==> config.mk <==
export PLATFORM = asap7
export DESIGN_NAME = seq_divider
export DESIGN_NICKNAME = d
export VERILOG_FILES = /design/src/rtl/seq_divider.sv
export SDC_FILE = /design/constraint.sdc
export NUM_CORES = 1
export LEC_CHECK = 0
export ABC_CLOCK_PERIOD_IN_PS = 560
export BUFFER_PORTS_ARGS = -buffer_cell BUFx2_ASAP7_75t_R
export CORE_MARGIN = 2.5
export CORE_UTILIZATION = 45
export CORNER = WC
export CTS_CLUSTER_SIZE = 10
export DETAILED_ROUTE_END_ITERATION = 7
export GPL_TIMING_DRIVEN = 0
export PLACE_DENSITY = 0.66
export SETUP_SLACK_MARGIN = 15.0
export SYNTH_ARGS = -nofsm -noshare
export SYNTH_HDL_FRONTEND = slang
export SYNTH_SLANG_ARGS = --single-unit
==> constraint.sdc <==
# times in ps, capacitances in fF
create_clock -name clk -period 560 [get_ports clk]
set_clock_uncertainty 10 [all_clocks]
set_input_delay 0 -clock clk [delete_from_list [all_inputs] [get_ports clk]]
set_output_delay 0 -clock clk [all_outputs]
set_load 5 [all_outputs]
==> src/rtl/seq_divider.sv <==
// seq_divider -- multi-cycle restoring divider (unsigned).
//
// Computes dividendin / divisorin one quotient bit per clock. A non-zero
// division takes DW CALC cycles. A zero divisor skips CALC and reports
// quotient = all ones, remainder = 0, dz = 1.
//
// Ports
//   clk        : rising-edge clock
//   reset      : synchronous, active-high
//   start      : request a division (ignored while busy)
//   dividendin : DW-bit unsigned dividend
//   divisorin  : VW-bit unsigned divisor
//   quotient   : DW-bit result, registered, holds last completed result
//   remainder  : VW-bit result, registered, holds last completed result
//   busy       : high exactly while in CALC
//   done       : one-cycle pulse when a result is presented
//   dz         : last result was a divide-by-zero
module seq_divider #(
   parameter int DW = 8,
   parameter int VW = 7
) (
   input  logic          clk,
   input  logic          reset,
   input  logic          start,
   input  logic [DW-1:0] dividendin,
   input  logic [VW-1:0] divisorin,
   output logic [DW-1:0] quotient,
   output logic [VW-1:0] remainder,
   output logic          busy,
   output logic          done,
   output logic          dz
);

   localparam int CW = $clog2(DW + 1);

   typedef enum logic [1:0] {IDLE, CALC, DONE} state_t;

   state_t        state_q;
   logic [DW-1:0] shf_q;    // dividend shifting out, quotient shifting in
   logic [VW:0]   prem_q;   // partial remainder
   logic [VW:0]   dvs_q;    // zero-extended divisor
   logic [CW-1:0] cnt_q;    // steps left
   logic [DW-1:0] quot_q;
   logic [VW-1:0] rem_q;
   logic          busy_q;
   logic          done_q;
   logic          dz_q;

   // One restoring step. The partial remainder is always below the divisor,
   // so the shifted value fits VW+1 bits and bit VW+1 of the trial is a
   // clean sign bit.
   logic [VW+1:0] shifted_d;
   logic [VW+1:0] trial_d;
   logic          qbit_d;
   logic [VW:0]   prem_d;
   logic [DW-1:0] shf_d;

   always_comb begin
      shifted_d = {prem_q, shf_q[DW-1]};
      trial_d   = shifted_d - {1'b0, dvs_q};
      qbit_d    = ~trial_d[VW+1];
      prem_d    = qbit_d ? trial_d[VW:0] : shifted_d[VW:0];
      shf_d     = {shf_q[DW-2:0], qbit_d};
   end

   always_ff @(posedge clk) begin
      if (reset) begin
         state_q <= IDLE;
         shf_q   <= '0;
         prem_q  <= '0;
         dvs_q   <= '0;
         cnt_q   <= '0;
         quot_q  <= '0;
         rem_q   <= '0;
         busy_q  <= 1'b0;
         done_q  <= 1'b0;
         dz_q    <= 1'b0;
      end else begin
         case (state_q)
            CALC: begin
               shf_q  <= shf_d;
               prem_q <= prem_d;
               cnt_q  <= cnt_q - CW'(1);
               if (cnt_q == CW'(1)) begin
                  // Final step: publish the result on the same edge.
                  quot_q  <= shf_d;
                  rem_q   <= prem_d[VW-1:0];
                  busy_q  <= 1'b0;
                  done_q  <= 1'b1;
                  state_q <= DONE;
               end
            end
            default: begin   // IDLE and DONE behave alike
               done_q <= 1'b0;
               if (start) begin
                  if (divisorin == '0) begin
                     quot_q  <= '1;
                     rem_q   <= '0;
                     dz_q    <= 1'b1;
                     done_q  <= 1'b1;
                     state_q <= DONE;
                  end else begin
                     shf_q   <= dividendin;
                     dvs_q   <= {1'b0, divisorin};
                     prem_q  <= '0;
                     cnt_q   <= CW'(DW);
                     dz_q    <= 1'b0;
                     busy_q  <= 1'b1;
                     state_q <= CALC;
                  end
               end else begin
                  state_q <= IDLE;
               end
            end
         endcase
      end
   end

   assign quotient  = quot_q;
   assign remainder = rem_q;
   assign busy      = busy_q;
   assign done      = done_q;
   assign dz        = dz_q;

endmodule
==> asap7_excerpts/config.mk <==
# Some lines of asap7/config.mk
# A value set with ?= is a default, which the design's own settings replace.
export DONT_USE_CELLS          = *x1p*_ASAP7* *xp*_ASAP7*
export DONT_USE_CELLS          += SDF* ICG*
export PLACE_DENSITY ?= 0.60
export MIN_ROUTING_LAYER       ?= M2
export MIN_CLK_ROUTING_LAYER   ?= M4
export MAX_ROUTING_LAYER       ?= M7
==> asap7_excerpts/tech.lef <==
# Some lines of asap7/lef/asap7_tech_1x_201209.lef
LAYER M1
  TYPE ROUTING ;
  DIRECTION VERTICAL ;
  PITCH 0.036 ;
  WIDTH 0.018 ;
END M1
LAYER M2
  TYPE ROUTING ;
  DIRECTION HORIZONTAL ;
  WIDTH 0.018 ;
  PITCH 0.045 0.036 ;
END M2
LAYER M3
  TYPE ROUTING ;
  DIRECTION VERTICAL ;
  PITCH 0.036 ;
  WIDTH 0.018 ;
END M3
LAYER M4
  TYPE ROUTING ;
  DIRECTION HORIZONTAL ;
  PITCH 0.048 ;
  WIDTH 0.024 ;
END M4
LAYER M5
  TYPE ROUTING ;
  DIRECTION VERTICAL ;
  PITCH 0.048 ;
  WIDTH 0.024 ;
END M5
LAYER M6
  TYPE ROUTING ;
  DIRECTION HORIZONTAL ;
  PITCH 0.064 ;
  WIDTH 0.032 ;
END M6
LAYER M7
  TYPE ROUTING ;
  DIRECTION VERTICAL ;
  PITCH 0.064 ;
  WIDTH 0.032 ;
  TYPE ROUTING ;
  DIRECTION VERTICAL ;
END M7
# Some lines of asap7/lef/asap7sc7p5t_28_R_1x_220121a.lef
SITE asap7sc7p5t
  CLASS CORE ;
  SIZE 0.054 BY 0.270 ;
END asap7sc7p5t
==> asap7_excerpts/setRC.tcl <==
# Some lines of asap7/setRC.tcl
# kohm/um and fF/um, for estimates until the routed wires are extracted.
set_layer_rc -layer M2 -resistance 4.62311E-02 -capacitance 1.84542E-01
set_layer_rc -layer M3 -resistance 3.63251E-02 -capacitance 1.53955E-01
set_layer_rc -layer M4 -resistance 2.03083E-02 -capacitance 1.89434E-01
set_layer_rc -layer M5 -resistance 1.93005E-02 -capacitance 1.71593E-01
set_layer_rc -layer M6 -resistance 1.18619E-02 -capacitance 1.76146E-01
set_layer_rc -layer M7 -resistance 1.25311E-02 -capacitance 1.47030E-01
set_wire_rc -signal -resistance 3.23151E-02 -capacitance 1.73323E-01
set_wire_rc -clock -resistance 5.13971E-02 -capacitance 1.44549E-01
==> asap7_excerpts/cells.lib <==
/* Excerpt of the cell library that the flow read, with its values unchanged. Cells: for some kinds
   of gate, the type with the most instances after synthesis of the first run. It also covers part
   of the worst setup path after synthesis of the first run. Delay tables are given for some arcs of
   that path, cut to the rows and columns near its slews and loads. Where several tables fit an
   arc's edges, the slowest sets its delay; tables that set no delay on this path are left out. All
   files have the units and conditions of the first. Other cells, attributes and tables are omitted.
   */
/* asap7/lib/NLDM/asap7sc7p5t_AO_RVT_SS_nldm_211120.lib.gz */
library (asap7sc7p5t_AO_RVT_SS_nldm_211120) {
  delay_model : table_lookup;
  capacitive_load_unit (1,ff);
  leakage_power_unit : "1pW";
  time_unit : "1ps";
  voltage_unit : "1V";
  nom_temperature : 100;
  nom_voltage : 0.63;
  operating_conditions (PVT_0P63V_100C) {
    process : 1;
    temperature : 100;
    voltage : 0.63;
  }
  lu_table_template (delay_template_7x7_x1) {
    variable_1 : input_net_transition;
    variable_2 : total_output_net_capacitance;
  }
  cell (AO221x1_ASAP7_75t_R) {
    area : 0.1458;
    pin (Y) {
      direction : output;
      function : "(A1 * A2) + (B1 * B2) + (C)";
      max_capacitance : 46.08;
      timing () {
        related_pin : "B1";
        timing_sense : positive_unate;
        timing_type : combinational;
        when : "(A1 * !A2 * B2 * !C)";
        cell_rise (delay_template_7x7_x1) {
          index_1 ("20, 40");
          index_2 ("0.72, 1.44");
          values ( \
            "38.0224, 43.8871", \
            "44.6973, 50.5483" \
          );
        }
      }
    }
    pin (A1) {
      direction : input;
      capacitance : 0.437155;
    }
    pin (A2) {
      direction : input;
      capacitance : 0.404668;
    }
    pin (B1) {
      direction : input;
      capacitance : 0.483656;
    }
    pin (B2) {
      direction : input;
      capacitance : 0.451061;
    }
    pin (C) {
      direction : input;
      capacitance : 0.447895;
    }
  }
}
/* asap7/lib/NLDM/asap7sc7p5t_INVBUF_RVT_SS_nldm_220122.lib.gz */
library (asap7sc7p5t_INVBUF_RVT_SS_nldm_211120) {
  lu_table_template (delay_template_7x7_x1) {
    variable_1 : input_net_transition;
    variable_2 : total_output_net_capacitance;
  }
  cell (BUFx2_ASAP7_75t_R) {
    area : 0.0729;
    leakage_power () {
      value : 1885.9;
    }
    pin (Y) {
      direction : output;
      function : "A";
      max_capacitance : 92.16;
    }
    pin (A) {
      direction : input;
      capacitance : 0.5065;
    }
  }
  cell (BUFx6f_ASAP7_75t_R) {
    area : 0.1458;
    pin (Y) {
      direction : output;
      function : "A";
      max_capacitance : 184.32;
      timing () {
        related_pin : "A";
        timing_sense : positive_unate;
        timing_type : combinational;
        cell_rise (delay_template_7x7_x1) {
          index_1 ("20, 40, 80");
          index_2 ("5.76, 11.52");
          values ( \
            "29.8465, 36.5101", \
            "36.4116, 43.1712", \
            "45.89, 52.7456" \
          );
        }
      }
    }
    pin (A) {
      direction : input;
      capacitance : 1.11924;
    }
  }
  cell (INVx1_ASAP7_75t_R) {
    area : 0.04374;
    leakage_power () {
      value : 707.158;
    }
    pin (Y) {
      direction : output;
      function : "!A";
      max_capacitance : 46.08;
    }
    pin (A) {
      direction : input;
      capacitance : 0.578766;
    }
  }
}
/* asap7/lib/NLDM/asap7sc7p5t_OA_RVT_SS_nldm_211120.lib.gz */
library (asap7sc7p5t_OA_RVT_SS_nldm_211120) {
  lu_table_template (delay_template_7x7_x1) {
    variable_1 : input_net_transition;
    variable_2 : total_output_net_capacitance;
  }
  cell (OA211x2_ASAP7_75t_R) {
    area : 0.11664;
    pin (Y) {
      direction : output;
      function : "(A1 * B * C) + (A2 * B * C)";
      max_capacitance : 92.16;
      timing () {
        related_pin : "A2";
        timing_sense : positive_unate;
        timing_type : combinational;
        cell_rise (delay_template_7x7_x1) {
          index_1 ("10, 20");
          index_2 ("1.44, 2.88");
          values ( \
            "38.6386, 45.1171", \
            "41.541, 48.0157" \
          );
        }
      }
    }
    pin (A1) {
      direction : input;
      capacitance : 0.452518;
    }
    pin (A2) {
      direction : input;
      capacitance : 0.481403;
    }
    pin (B) {
      direction : input;
      capacitance : 0.364942;
    }
    pin (C) {
      direction : input;
      capacitance : 0.375156;
    }
  }
}
/* asap7/lib/NLDM/asap7sc7p5t_SEQ_RVT_SS_nldm_220123.lib */
library (asap7sc7p5t_SEQ_RVT_SS_nldm_220123) {
  cell (DFFHQNx1_ASAP7_75t_R) {
    area : 0.2916;
    leakage_power () {
      value : 3148.24;
    }
    pin (QN) {
      direction : output;
      function : "IQN";
      max_capacitance : 46.08;
    }
    pin (CLK) {
      direction : input;
      capacitance : 0.446638;
    }
    pin (D) {
      direction : input;
      capacitance : 0.524726;
    }
    ff (IQN,IQNN) {
      clocked_on : "CLK";
      next_state : "!D";
    }
  }
}
/* asap7/lib/NLDM/asap7sc7p5t_SIMPLE_RVT_SS_nldm_211120.lib.gz */
library (asap7sc7p5t_SIMPLE_RVT_SS_nldm_211120) {
  lu_table_template (delay_template_7x7_x1) {
    variable_1 : input_net_transition;
    variable_2 : total_output_net_capacitance;
  }
  cell (AND4x1_ASAP7_75t_R) {
    area : 0.10206;
    pin (Y) {
      direction : output;
      function : "(A * B * C * D)";
      max_capacitance : 46.08;
      timing () {
        related_pin : "D";
        timing_sense : positive_unate;
        timing_type : combinational;
        cell_rise (delay_template_7x7_x1) {
          index_1 ("20, 40");
          index_2 ("0.72, 1.44");
          values ( \
            "46.4281, 52.9465", \
            "49.7909, 56.275" \
          );
        }
      }
    }
    pin (A) {
      direction : input;
      capacitance : 0.553061;
    }
    pin (B) {
      direction : input;
      capacitance : 0.510941;
    }
    pin (C) {
      direction : input;
      capacitance : 0.507309;
    }
    pin (D) {
      direction : input;
      capacitance : 0.526481;
    }
  }
}
### After elaboration in Yosys (flattened, before gate mapping)

Cells that the tools add are included.

| cells by class | value |
|---|---|
| reductions and logical operators | 8 |
| equal/unequal tests | 4 |
| bitwise logic cells | 3 |
| $add $sub $neg | 2 |
| muxes and demuxes | 30 |

Operators by type and width:

| kind | number |
|---|---|
| $mux W8 | 11 |
| $mux W7 | 4 |
| $mux W4 | 3 |
| $reduce_and A3 Y1 | 3 |
| $sub A9 B7 Y9 | 1 |
| $mux W1 | 8 |
| $mux W2 | 4 |
| $logic_not A7 Y1 | 1 |
| $eq A4 B1 Y1 const B | 1 |
| $reduce_and A2 Y1 | 2 |
| $reduce_bool A2 Y1 | 2 |
| $sub A4 B1 Y4 const B | 1 |
| $not A1 Y1 | 3 |
| $eq A2 B1 Y1 const B | 1 |
| $ne A2 B1 Y1 const B | 1 |
| $ne A2 B2 Y1 const B | 1 |

| storage, ports and cells | value |
|---|---|
| bits in registers | 47 |
| input bits | 18 |
| output and inout port bits | 18 |
| logic and storage cells | 57 |

### Depth between registers and ports, before layout

Gate-level depths: netlist of the first run.

| logic depth | value |
|---|---|
| depth in word-level cells | 4 |
| gate-level depth with buffers | 10 |
| gate-level depth less buffers | 9 |

### Worst setup path before layout of the first run

No wires, ideal clock.

| path | value |
|---|---|
| path kind | reg2reg |
| from | register dvs_q[3] |
| to | register rem_q[5], in the netlist remainder[5] |
| stages on the path, launching flop included | 10 |
| arrival | 443.1 ps |
| required time | 522.4 ps |
| buffers on the path | 2 |
| library setup time | 27.6 ps |
| setup slack | 79.3 ps |
| cell sequence | DFFHQNx1 XNOR2x2 NAND2x1 AO31x2 AO221x1 BUFx6f AND4x1 AO31x2 OA211x2 BUFx2 |

| between the ends | value |
|---|---|
| cells in the longest elaborated chain, start to end | 4 |

Ends and longest elaborated chain:

| element | line | RTL |
|---|---|---|
| start: declaration | 41 | `logic [VW:0] dvs_q;` |
| start signal: assignment | 104 | `dvs_q <= {1'b0, divisorin};` |
| $sub A9 B7 Y9 | 60 | `trial_d = shifted_d - {1'b0, dvs_q};` |
| $mux W8 | 62 | `prem_d = qbit_d ? trial_d[VW:0] : shifted_d[VW:0];` |
| $mux W7 | 84 | `if (cnt_q == CW'(1)) begin` |
| $mux W7 | 79 | `case (state_q)` |
| end signal: assignment | 87 | `rem_q <= prem_d[VW-1:0];` |
| end: declaration | 44 | `logic [VW-1:0] rem_q;` |

Every way passes these cells. The select of a mux whose other input is x is not followed.
A chain may end at the register's enable or synchronous reset.

### Worst setup path in the final report of the first run

Ends and elaborated chain as after synthesis.

### Use of the excerpt's cells after synthesis of the first run

Cells by type:

| cell | number | area (µm²) |
|---|---|---|
| DFFHQNx1 | 46 | 13.414 |
| INVx1 | 43 | 1.881 |
| BUFx2 | 33 | 2.406 |
| OA211x2 | 28 | 3.266 |
| AND4x1 | 7 | 0.714 |
| BUFx6f | 4 | 0.583 |
| AO221x1 | 2 | 0.292 |
| types not in the excerpt (30) | 144 | 16.796 |
| all cells | 307 | 39.351 |

### Worst setup path after synthesis of the first run, arc by arc

No wires, ideal clock.

| launch | value |
|---|---|
| path kind | reg2reg |
| clock arrival at the launching flip-flop | 0.0 ps |

Arc by arc:

| cell | pins | transitions | slew at the input (ps) | load (fF) | arc delay (ps) | output arrival (ps) |
|---|---|---|---|---|---|---|
| DFFHQNx1 | CLK->QN | rise->rise | 0.0 | 3.38 | 90.9 | 90.9 |
| XNOR2x2 | A->Y | rise->fall | 65.5 | 1.82 | 69.2 | 160.1 |
| NAND2x1 | B->Y | fall->rise | 21.5 | 0.86 | 18.9 | 179.0 |
| AO31x2 | B->Y | rise->rise | 24.5 | 1.83 | 40.9 | 220.0 |
| AO221x1 | B1->Y | rise->rise | 23.1 | 1.12 | 42.3 | 262.3 |
| BUFx6f | A->Y | rise->rise | 27.2 | 6.41 | 33.0 | 295.3 |
| AND4x1 | D->Y | rise->rise | 21.7 | 0.86 | 48.0 | 343.2 |
| AO31x2 | B->Y | rise->rise | 26.7 | 0.99 | 38.1 | 381.3 |
| OA211x2 | A2->Y | rise->rise | 17.7 | 0.51 | 36.7 | 418.0 |
| BUFx2 | A->Y | rise->rise | 16.2 | 0.52 | 25.2 | 443.1 |

| at the end point | value |
|---|---|
| arrival | 443.1 ps |
| required time | 522.4 ps |
| setup slack | 79.3 ps |

==> flow_metrics.py, run 1 <==
metrics = {
    "power_and_ir_drop": {
        "internal_power_of_the_cells_uw": 148,
        "fin_total_pwr_uw": 212,
        "net-switching-power_uw": 63.7,
        "worst_ir_drop_vdd_v": 0.00120,
        "netSwitchingFraction_pct": 30.0,
        "seq_power_share_pct": 42.0,
        "leakagePower_nw": 575,
        "part_of_the_power_in_the_clock_network_pct": 25.6,
        "power.density_cell_area_nw_per_um2": 4500,
        "pwr-share-comb_pct": 32.4,
    },
    "die": {
        "row_count": 33,
        "io_pins": 36,
        "die_y_um": 14.4,
        "floorplan.die_area_um2": 206,
        "starting_density_pct": 47.6,
        "area_of_the_core_um2": 82.8,
        "chipWidth_um": 14.4,
    },
    "timing": {
        "rsz0062_at_grt": "no",
        "setup_viol": 0,
        "finalMaxSlewViolations": 0,
        "achievable-frequency_mhz": 1950,
        "finalHoldWorstSlack_ps": 4.20,
        "slew-limit-headroom_pct": 63.3,
        "endpoints_failing_hold": 0,
        "min_clock_period_post_route_ps": 512,
        "finalSetupTns_ps": 0,
        "timing_worst_slew_pin_value_ps": 117,
        "min_period_over_period_pct": 91.4,
    },
    "cells_and_area": {
        "fin_area_um2": 47.0,
        "final_nets": 397,
        "drive_above_1_share_pct": 50.9,
        "num-fill-cells": 458,
        "post_layout_util_pct": 56.9,
        "multi_input_area_um2": 20.7,
        "sequential_cell_area_um2": 13.4,
        "area.growth.synth_to_final_pct": 19.6,
        "antenna_cells": 0,
    },
    "cts": {
        "cts_max_level": 2,
        "tritoncts.num_buffers": 5,
        "clkTransAtPathRegs_ps": 69,
        "cts_sinks": 46,
        "ctsResizeCount": 0,
        "cts_buffer_depth": 2,
        "cts_tree": "done",
        "ctsHoldBuffers": 26,
        "cts_setup_buffers": 0,
        "cts_root_buf": "BUFx2_ASAP7_75t_R",
        "insertion_delay_ps": 86,
    },
    "outcome": {
        "status": "complete, no violations",
    },
    "worst_setup_path": {
        "max_stage_delay_ps": 117,
        "worstSetupEndpointType": "flop",
        "worstPathArrival_ps": 569,
        "timing.critical_path.fanout_max": 9,
        "worst_r2r_path_depth": 9,
        "cp-start-kind": "flop",
        "worst_ep_required_time_ps": 616,
        "cell_breakdown_of_the_critical_path": "XNOR2x2, NAND2x1, AO31x2, AO221x1, BUFx6f, AND4x1, AO31x2, OA211x2, BUFx2",
        "critical_path.slowest_cell": "DFFHQNx1_ASAP7_75t_R",
        "r2r_setup_slk_ps": 48,
        "timing.rr.start": "dvs_q[3]$_SDFFE_PP0P_",
        "crit_path_frequent_cell": "AO31x2_ASAP7_75t_R",
        "criticalPathCategory": "reg -> reg",
        "critical_path.reg2reg.endpoint": "remainder[5]$_SDFFE_PP0P_",
    },
    "routing": {
        "wire_per_inst_um": 1.78,
        "m3_wirelength_um": 352,
        "ant_nets": 0,
        "routedLengthm2_um": 351,
        "route.detailed.drc": 0,
        "finalWirelength_um": 794,
        "count_of_vias_placed_by_the_detailed_router": 2844,
        "vias_per_cell": 6.39,
        "topRoutingLayerUsed": "M5",
        "drt_iter0_drc": 104,
        "total_length_of_routed_m4_wires_um": 73,
        "firstDrtPassIters": 4,
    },
    "grt": {
        "via_count_of_the_first_global_routing_pass": 2597,
        "overflow": 0,
        "grt_max_degree": 16,
        "groute.usage.overall_pct": 4.75,
        "grt_pass1_wl_um": 1300,
    },
    "hold_path": {
        "holdCritStartpoint": "reset",
        "hold_class": "in -> reg",
        "worst_hold_path.endpoint": "cnt_q[2]$_SDFFE_PP0P_",
        "hold_crit_depth": 5,
    },
    "placement": {
        "post_dp_cell_area_um2": 43.8,
        "placement.io_buffers": 35,
        "detailed_place_hpwl_um": 608,
        "globalplace.congestion": 0.568,
    },
    "synthesis": {
        "synth_cells": 307,
        "ys.warnings.count": 1,
        "synth_seq_cells": 46,
        "synthXorXnorAreaFrac_pct": 4.48,
        "synth.yosys.seq_area_share_pct": 34.1,
        "postSynthNetCount": 326,
        "adder_and_majority_cell_fraction_of_the_synthesized_area_pct": 1.19,
        "synthArstFlopShare_pct": 0,
        "ys_top_cells_by_count": "46 x DFFHQNx1_ASAP7_75t_R, 43 x INVx1_ASAP7_75t_R, 33 x BUFx2_ASAP7_75t_R, 28 x OA211x2_ASAP7_75t_R, 24 x NAND2x1_ASAP7_75t_R",
        "post_synth_main_area_contributors": "DFFHQNx1_ASAP7_75t_R 34%, OA211x2_ASAP7_75t_R 8.3%, BUFx2_ASAP7_75t_R 6.1%",
        "synthesized_area_per_cell_um2": 0.128,
        "main_combinational_cell_family_by_area_after_synthesis": "compound AO/OA/AOI/OAI gates",
        "synth.cell_area_um2": 39.4,
        "synth_compound_gate_area_share_pct": 28.0,
        "synth.lib_cells_used.distinct": 37,
        "synth_largest_type_area_fraction_pct": 34.1,
        "synthMostInstantiatedCell": "DFFHQNx1_ASAP7_75t_R",
        "synth-simple-area-share_pct": 19.0,
        "post_synth_top_area_cell": "DFFHQNx1_ASAP7_75t_R",
        "synth_ff_type": "DFFHQNx1_ASAP7_75t_R",
    },
    "flow_run": {
        "max_cap_violations": 0,
    },
}
-- final cells by class --
type,instances,area share (%)
multi-input cells,176,44.0
flip-flops and latches,46,28.5
repair buffers,64,9.92
plain buffers,39,6.72
inverters,46,4.37
well taps,66,4.09
clock buffers,7,2.14
clock inverters,1,0.217
-- state kept, by name, summed over array words and instances (netlist names) --
| register | cells |
|---|---|
| prem_q | 8 |
| quotient | 8 |
| shf_q | 8 |
| dvs_q | 7 |
| remainder | 7 |
| cnt_q | 4 |
| state_q | 2 |
| busy | 1 |
| dz | 1 |
-- worst max-delay path by stage --
stage | endpoint | slack, ps | cells after the start | from
finish | remainder[5]$_SDFFE_PP0P_ | 48 | 9 | dvs_q[3]$_SDFFE_PP0P_
global route | remainder[5]$_SDFFE_PP0P_ | 26 | 9 | dvs_q[3]$_SDFFE_PP0P_
CTS | remainder[5]$_SDFFE_PP0P_ | 46 | 9 | dvs_q[4]$_SDFFE_PP0P_
detailed placement | remainder[5]$_SDFFE_PP0P_ | 61 | 9 | dvs_q[3]$_SDFFE_PP0P_
global placement | remainder[5]$_SDFFE_PP0P_ | 61 | 9 | dvs_q[4]$_SDFFE_PP0P_
floorplan | remainder[5]$_SDFFE_PP0P_ | 79 | 9 | dvs_q[3]$_SDFFE_PP0P_
-- cell families (layout without fill, tap and decap cells) --
| group | Yosys count | after routing |
|---|---|---|
| AO/OA/AOI/OAI | 81 | 81 |
| AND/OR/NAND/NOR | 81 | 81 |
| XOR/XNOR | 11 | 11 |
| adder cells (fa/ha/maj) | 3 | 3 |
| buffers and inverters | 85 | 157 |
| flip-flops | 46 | 46 |
-- metrics by stage --
step                std cells  setup slack [ps]
finish                    445              47.9
global route              445              26.0
CTS                       442              45.5
detailed placement        408              60.7
global placement          408              60.9
floorplan                 307              79.3
-- routing by layer --
metal,global-route usage [%],vias to the layer above
M2,11.7,1524
M5,0.960,0
M1,-,1175
M6,0,0
M7,0,-
M4,1.92,20
M3,8.52,125
-- placed cells by master, fill, tap and decap left out, types with 2 or more instances in the layout --
cell type and count:
AND2x2_ASAP7_75t_R 8, AO31x2_ASAP7_75t_R 3, OR3x1_ASAP7_75t_R 15, OR4x1_ASAP7_75t_R 2, AO32x1_ASAP7_75t_R 3, OR2x2_ASAP7_75t_R 6, BUFx3_ASAP7_75t_R 2, NOR2x1_ASAP7_75t_R 2
AO221x1_ASAP7_75t_R 2, AO22x1_ASAP7_75t_R 3, AOI21x1_ASAP7_75t_R 2, XOR2x2_ASAP7_75t_R 2, INVx1_ASAP7_75t_R 43, BUFx6f_ASAP7_75t_R 4, BUFx2_ASAP7_75t_R 102, MAJx2_ASAP7_75t_R 2
INVx2_ASAP7_75t_R 3, OA21x2_ASAP7_75t_R 10, AO21x1_ASAP7_75t_R 9, XNOR2x2_ASAP7_75t_R 9, AOI221x1_ASAP7_75t_R 2, AND4x1_ASAP7_75t_R 7, NAND3x1_ASAP7_75t_R 2, OA211x2_ASAP7_75t_R 28
OA31x2_ASAP7_75t_R 6, DFFHQNx1_ASAP7_75t_R 46, NAND2x1_ASAP7_75t_R 24, AOI211x1_ASAP7_75t_R 8, AND3x1_ASAP7_75t_R 13
-- power groups by stage --
stage               registers, mW  clock network (mW)  logic [mW]
finish                     0.0890              0.0542      0.0688
global placement           0.0921                   0      0.0656
detailed placement         0.0921                   0      0.0660
CTS                        0.0890              0.0554      0.0686
floorplan                  0.0914                   0      0.0569
global route               0.0895              0.0574      0.0725
-- worst max-delay path, delay by kind of cell, from the launching register on --
kind | cells | cell delay (ps)
compound gates | 4 | 164
flops | 1 | 117
xor+xnor | 1 | 72
simple gates | 2 | 69
buf+inv | 2 | 60
Power figures use the tool's default switching activity.
==> run 2, diff against run 1 <==
- CELL_PAD_IN_SITES_DETAIL_PLACEMENT: not set -> 2
- CELL_PAD_IN_SITES_GLOBAL_PLACEMENT: not set -> 2
- CORE_UTILIZATION: 45 -> 38
- CTS_CLUSTER_DIAMETER: not set -> 10
- PLACE_DENSITY: 0.66 -> 0.93
==> flow_metrics.py, run 2 (synthesis results as in run 1) <==
metrics = {
    "grt": {
        "grtUsagem3_pct": 12.6,
        "grt.m4_usage_pct": 1.97,
        "groute.usage.overall_pct": 5.82,
        "grt_pass1_wl_um": 1710,
        "grt_use_m2_pct": 12.1,
        "grt_max_degree": 14,
        "via_count_of_the_first_global_routing_pass": 3116,
        "busiest_metal_layer_after_global_routing": "M3",
        "overflow": 0,
    },
    "flow_run": {
        "max_cap_violations": 0,
    },
    "timing": {
        "slew-limit-headroom_pct": 69.8,
        "achievable-frequency_mhz": 1920,
        "setup_viol": 0,
        "finalSetupTns_ps": 0,
        "finalMaxSlewViolations": 0,
        "min_clock_period_post_route_ps": 521,
        "rsz0062_at_grt": "no",
        "timing_worst_slew_pin_value_ps": 96.7,
        "endpoints_failing_hold": 0,
        "min_period_over_period_pct": 93.1,
    },
    "die": {
        "die_y_um": 15.2,
        "chipWidth_um": 15.2,
        "row_count": 36,
        "starting_density_pct": 40.1,
        "area_of_the_core_um2": 98.2,
        "io_pins": 36,
        "floorplan.die_area_um2": 230,
    },
    "worst_setup_path": {
        "cp_top_family": "compound AO/OA/AOI/OAI gates",
        "worstSetupEndpointType": "flop",
        "worstPathBufferInverterCount": 2,
        "cp-start-kind": "flop",
        "timing.critical_path.fanout_max": 9,
        "cell_breakdown_of_the_critical_path": "XNOR2x2, NAND2x1, AO31x2, AO221x1, BUFx6f, AND4x1, OR3x1, OA211x2, BUFx6f",
        "critical_path.slowest_cell": "DFFHQNx1_ASAP7_75t_R",
        "crit_path_frequent_cell": "BUFx6f_ASAP7_75t_R",
        "worst_ep_required_time_ps": 619,
        "worstPathArrival_ps": 580,
        "max_stage_delay_ps": 116,
        "criticalPathCategory": "reg -> reg",
    },
    "cts": {
        "cts_tree": "done",
        "cts_root_buf": "BUFx2_ASAP7_75t_R",
        "tritoncts.num_buffers": 5,
        "insertion_delay_ps": 85,
        "cts_buffer_depth": 2,
        "ctsResizeCount": 0,
        "cts_max_level": 2,
        "clkTransAtPathRegs_ps": 59,
        "cts_sinks": 46,
    },
    "routing": {
        "vias_per_cell": 6.78,
        "finalWirelength_um": 1110,
        "firstDrtPassIters": 2,
        "ant_nets": 0,
        "count_of_vias_placed_by_the_detailed_router": 3064,
        "wire_per_inst_um": 2.45,
        "drt_iter0_drc": 44,
        "route.detailed.drc": 0,
    },
    "cells_and_area": {
        "drive_above_1_share_pct": 51.1,
        "multi_input_area_um2": 20.7,
        "antenna_cells": 0,
        "sequential_cell_area_um2": 13.4,
        "final_nets": 398,
        "mostFrequentLayoutCells": "103 x BUFx2_ASAP7_75t_R, 46 x DFFHQNx1_ASAP7_75t_R, 43 x INVx1_ASAP7_75t_R, 28 x OA211x2_ASAP7_75t_R, 24 x NAND2x1_ASAP7_75t_R",
        "num-fill-cells": 639,
        "final_common_cell": "BUFx2_ASAP7_75t_R",
        "post_layout_util_pct": 47.9,
        "area.growth.synth_to_final_pct": 19.5,
    },
    "placement": {
        "placement.io_buffers": 35,
        "detailed_place_hpwl_um": 742,
        "globalplace.congestion": 0.566,
    },
    "power_and_ir_drop": {
        "seq_power_share_pct": 43.9,
        "worst_ir_drop_vdd_v": 0.00180,
        "pwr-share-comb_pct": 35.9,
        "part_of_the_power_in_the_clock_network_pct": 20.3,
        "net-switching-power_uw": 65.9,
        "netSwitchingFraction_pct": 32.3,
        "internal_power_of_the_cells_uw": 137,
        "power.density_cell_area_nw_per_um2": 4330,
        "leakagePower_nw": 574,
    },
    "hold_path": {
        "hold_class": "in -> reg",
    },
    "outcome": {
        "status": "complete, no violations",
    },
}
run 2: cell count changes in the layout (fill, tap and decap cells not counted), sizes merged:
| cell | delta |
|---|---|
| INV | -1 |
| BUF | +2 |
run 2: per-stage QoR:
stage	setup slack [ps]	instances	total power, mW	hold slack, ps	cell area (um2)
after floorplan	79.3	307	0.148	25.1	39.4
after global placement	58.7	414	0.158	62.6	44.0
after CTS	46.0	450	0.201	3.24	46.8
after global routing	26.2	452	0.209	2.54	47.0
final	38.8	452	0.204	3.78	47.0
after detailed placement	52.2	414	0.159	63.6	44.0
run 2: power groups by stage:
stage	registers [mW]	clock network, mW	logic, mW
after global placement	0.0921	0	0.0658
after CTS	0.0892	0.0413	0.0703
after global routing	0.0898	0.0433	0.0762
after detailed placement	0.0923	0	0.0671
final	0.0894	0.0413	0.0731
after floorplan	0.0914	0	0.0569
run 2: layout make-up:
type	count	share of cell area, %
multi-input cells	176	44.1
flip-flops and latches	46	28.5
repair buffers	65	10.2
plain buffers	39	6.73
well taps	72	4.47
inverters	46	4.37
clock buffers	8	1.61
run 2: worst paths after layout:
check / slack [ps] / cells after the start / end / from
worst min register to register: 85 / 1 / shf_q[6]$_SDFFE_PP0P_ / shf_q[6]$_SDFFE_PP0P_
worst max register to register: 39 / 9 / prem_q[3]$_SDFFE_PP0P_ / dvs_q[4]$_SDFFE_PP0P_
worst max-delay path: 39 / 9 / prem_q[3]$_SDFFE_PP0P_ / dvs_q[4]$_SDFFE_PP0P_
worst min-delay path: 4 / 4 / dvs_q[3]$_SDFFE_PP0P_ / divisorin[3]
run 2: timing repair:
item | in CTS | in global routing
endpoints found under the hold margin | 13 | 0
hold buffers | 28 | 0
setup buffers | 0 | 2
setup endpoints to repair | 0 | 2
run 2: worst reg2reg max path, delay by kind of cell, from the launching register on:
kind	cells	stage delay (ps)
and+or+nand+nor	3	114
xor gates and xnor gates	1	73
buffers and inverters	2	61
AOI/OAI and AO/OA	3	134
DFF	1	116
run 2: layer usage:
metal | routed length (um) | share of wire (%)
M5 | 22 | 2.0
M2 | 428 | 39
M4 | 86 | 7.8
M3 | 570 | 51
M7 | 0 | 0
M6 | 0 | 0
==> run 3, diff against run 2 <==
- RECOVER_POWER: not set -> 50
==> flow_metrics.py, run 3 (synthesis results as in run 1) <==
metrics = {
    "worst_setup_path": {
        "critical_path.slowest_cell": "DFFHQNx1_ASAP7_75t_R",
        "cp_top_family": "compound AO/OA/AOI/OAI gates",
        "worstPathBufferInverterCount": 2,
        "worstSetupEndpointType": "flop",
        "worst_r2r_path_depth": 9,
        "endpoint": "prem_q[3]$_SDFFE_PP0P_",
        "r2r_setup_slk_ps": 39,
        "cp-start-kind": "flop",
        "max_stage_delay_ps": 116,
        "critical_path.reg2reg.endpoint": "prem_q[3]$_SDFFE_PP0P_",
        "crit_path_frequent_cell": "BUFx6f_ASAP7_75t_R",
        "cp.depth": 9,
        "worstPathArrival_ps": 580,
        "timing.rr.start": "dvs_q[4]$_SDFFE_PP0P_",
        "cell_breakdown_of_the_critical_path": "XNOR2x2, NAND2x1, AO31x2, AO221x1, BUFx6f, AND4x1, OR3x1, OA211x2, BUFx6f",
        "criticalPathCategory": "reg -> reg",
        "timing.critical_path.fanout_max": 9,
        "worst_ep_required_time_ps": 619,
        "crit_path_start": "dvs_q[4]$_SDFFE_PP0P_",
    },
    "routing": {
        "count_of_vias_placed_by_the_detailed_router": 3064,
        "drt_iter0_drc": 44,
        "firstDrtPassIters": 2,
        "wire_per_inst_um": 2.45,
        "finalWirelength_um": 1110,
        "vias_per_cell": 6.78,
        "ant_nets": 0,
        "route.detailed.drc": 0,
    },
    "cts": {
        "ctsResizeCount": 0,
        "clkTransAtPathRegs_ps": 59,
        "cts_sinks": 46,
        "tritoncts.num_buffers": 5,
        "cts_buffer_depth": 2,
        "cts_max_level": 2,
        "insertion_delay_ps": 85,
        "cts_root_buf": "BUFx2_ASAP7_75t_R",
        "cts_tree": "done",
    },
    "grt": {
        "overflow": 0,
        "via_count_of_the_first_global_routing_pass": 3116,
        "grt_pass1_wl_um": 1710,
        "groute.usage.overall_pct": 5.82,
        "grt_max_degree": 14,
    },
    "timing": {
        "rsz0062_at_grt": "no",
        "finalSetupTns_ps": 0,
        "min_clock_period_post_route_ps": 521,
        "endpoints_failing_hold": 0,
        "achievable-frequency_mhz": 1920,
        "finalMaxSlewViolations": 0,
        "finalHoldWorstSlack_ps": 3.78,
        "min_period_over_period_pct": 93.1,
        "timing_worst_slew_pin_value_ps": 96.7,
        "slew-limit-headroom_pct": 69.8,
        "setup_viol": 0,
    },
    "cells_and_area": {
        "final_nets": 398,
        "fin_area_um2": 47.0,
        "final_common_cell": "BUFx2_ASAP7_75t_R",
        "antenna_cells": 0,
        "area.growth.synth_to_final_pct": 19.5,
        "layoutNonFillerInstCount": 452,
        "mostFrequentLayoutCells": "104 x BUFx2_ASAP7_75t_R, 46 x DFFHQNx1_ASAP7_75t_R, 43 x INVx1_ASAP7_75t_R, 28 x OA211x2_ASAP7_75t_R, 24 x NAND2x1_ASAP7_75t_R",
        "drive_above_1_share_pct": 51.1,
    },
    "power_and_ir_drop": {
        "power.density_cell_area_nw_per_um2": 4330,
        "worst_ir_drop_vdd_v": 0.00180,
        "leakagePower_nw": 573,
    },
    "placement": {
        "post_dp_cell_area_um2": 44.0,
        "detailed_place_hpwl_um": 742,
        "post-place-cells": 414,
        "placement.io_buffers": 35,
        "globalplace.congestion": 0.566,
    },
    "hold_path": {
        "hold_class": "in -> reg",
    },
    "die": {
        "die_y_um": 15.2,
        "chipWidth_um": 15.2,
        "floorplan.die_area_um2": 230,
        "row_count": 36,
        "io_pins": 36,
        "starting_density_pct": 40.1,
        "area_of_the_core_um2": 98.2,
    },
    "flow_run": {
        "max_cap_violations": 0,
    },
    "outcome": {
        "status": "complete, no violations",
    },
}
-- run 3: changes by cell type in the layout (fill, tap and decap cells not counted) --
cell | previous run | this run
BUFx3_ASAP7_75t_R | 2 | 1
BUFx2_ASAP7_75t_R | 103 | 104
-- run 3: worst min path at each step --
stage             startpoint                    end  slack (ps)  cells past startpoint
3_3_place_gp   dividendin[4]  shf_q[4]$_SDFFE_PP0P_          63                      4
2_1_floorplan          start        dz$_SDFFE_PP0P_          25                      2
6_report        divisorin[3]  dvs_q[3]$_SDFFE_PP0P_           4                      4
5_1_grt         divisorin[3]  dvs_q[3]$_SDFFE_PP0P_           3                      4
4_1_cts         divisorin[3]  dvs_q[3]$_SDFFE_PP0P_           3                      4
3_5_place_dp   dividendin[1]  shf_q[1]$_SDFFE_PP0P_          64                      4
-- run 3: worst register-to-register path: cells and delay by family, from the launching register on --
| kind | cells | stage delay [ps] |
|---|---|---|
| AND/OR/NAND/NOR | 3 | 114 |
| buffers and inverters | 2 | 61 |
| XOR/XNOR | 1 | 73 |
| AO/OA/AOI/OAI | 3 | 134 |
| flip-flops | 1 | 116 |
-- run 3: what timing repair did --
item / in CTS / in global routing
setup endpoints to repair: 0 / 2
setup buffers: 0 / 2
hold buffers: 28 / 0
hold endpoints to repair: 13 / 0
-- run 3: metrics by stage --
| step | total power, mW | setup WS, ps | util, % |
|---|---|---|---|
| floorplan | 0.148 | 79.3 | - |
| global placement | 0.158 | 58.7 | 44.8 |
| detailed placement | 0.159 | 52.2 | 44.8 |
| CTS | 0.201 | 46.0 | 47.7 |
| global route | 0.209 | 26.2 | 47.9 |
| finish | 0.204 | 38.8 | 47.9 |
-- run 3: layout make-up --
class / instances / area, um2
repair buffers: 65 / 4.81
clock buffers: 8 / 0.758
plain buffers: 39 / 3.15
inverters: 46 / 2.06
flip-flops and latches: 46 / 13.4
well taps: 72 / 2.10
multi-input cells: 176 / 20.7
fillers: 637 / 51.1
-- run 3: metal layers --
| layer | vias to the layer above | track usage (%) | wire, um |
|---|---|---|---|
| M5 | 0 | 1.25 | 22 |
| M2 | 1719 | 12.1 | 428 |
| M7 | - | 0 | 0 |
| M1 | 1177 | - | - |
| M6 | 0 | 0 | 0 |
| M3 | 137 | 12.6 | 570 |
| M4 | 31 | 1.97 | 86 |
-- run 3: report_power, final --
part	total (mW)	switching, mW	internal [mW]
Combinational	0.0731	0.0365	0.0361
Sequential	0.0894	0.00501	0.0842
Clock	0.0413	0.0243	0.0169
Total	0.204	0.0659	0.137
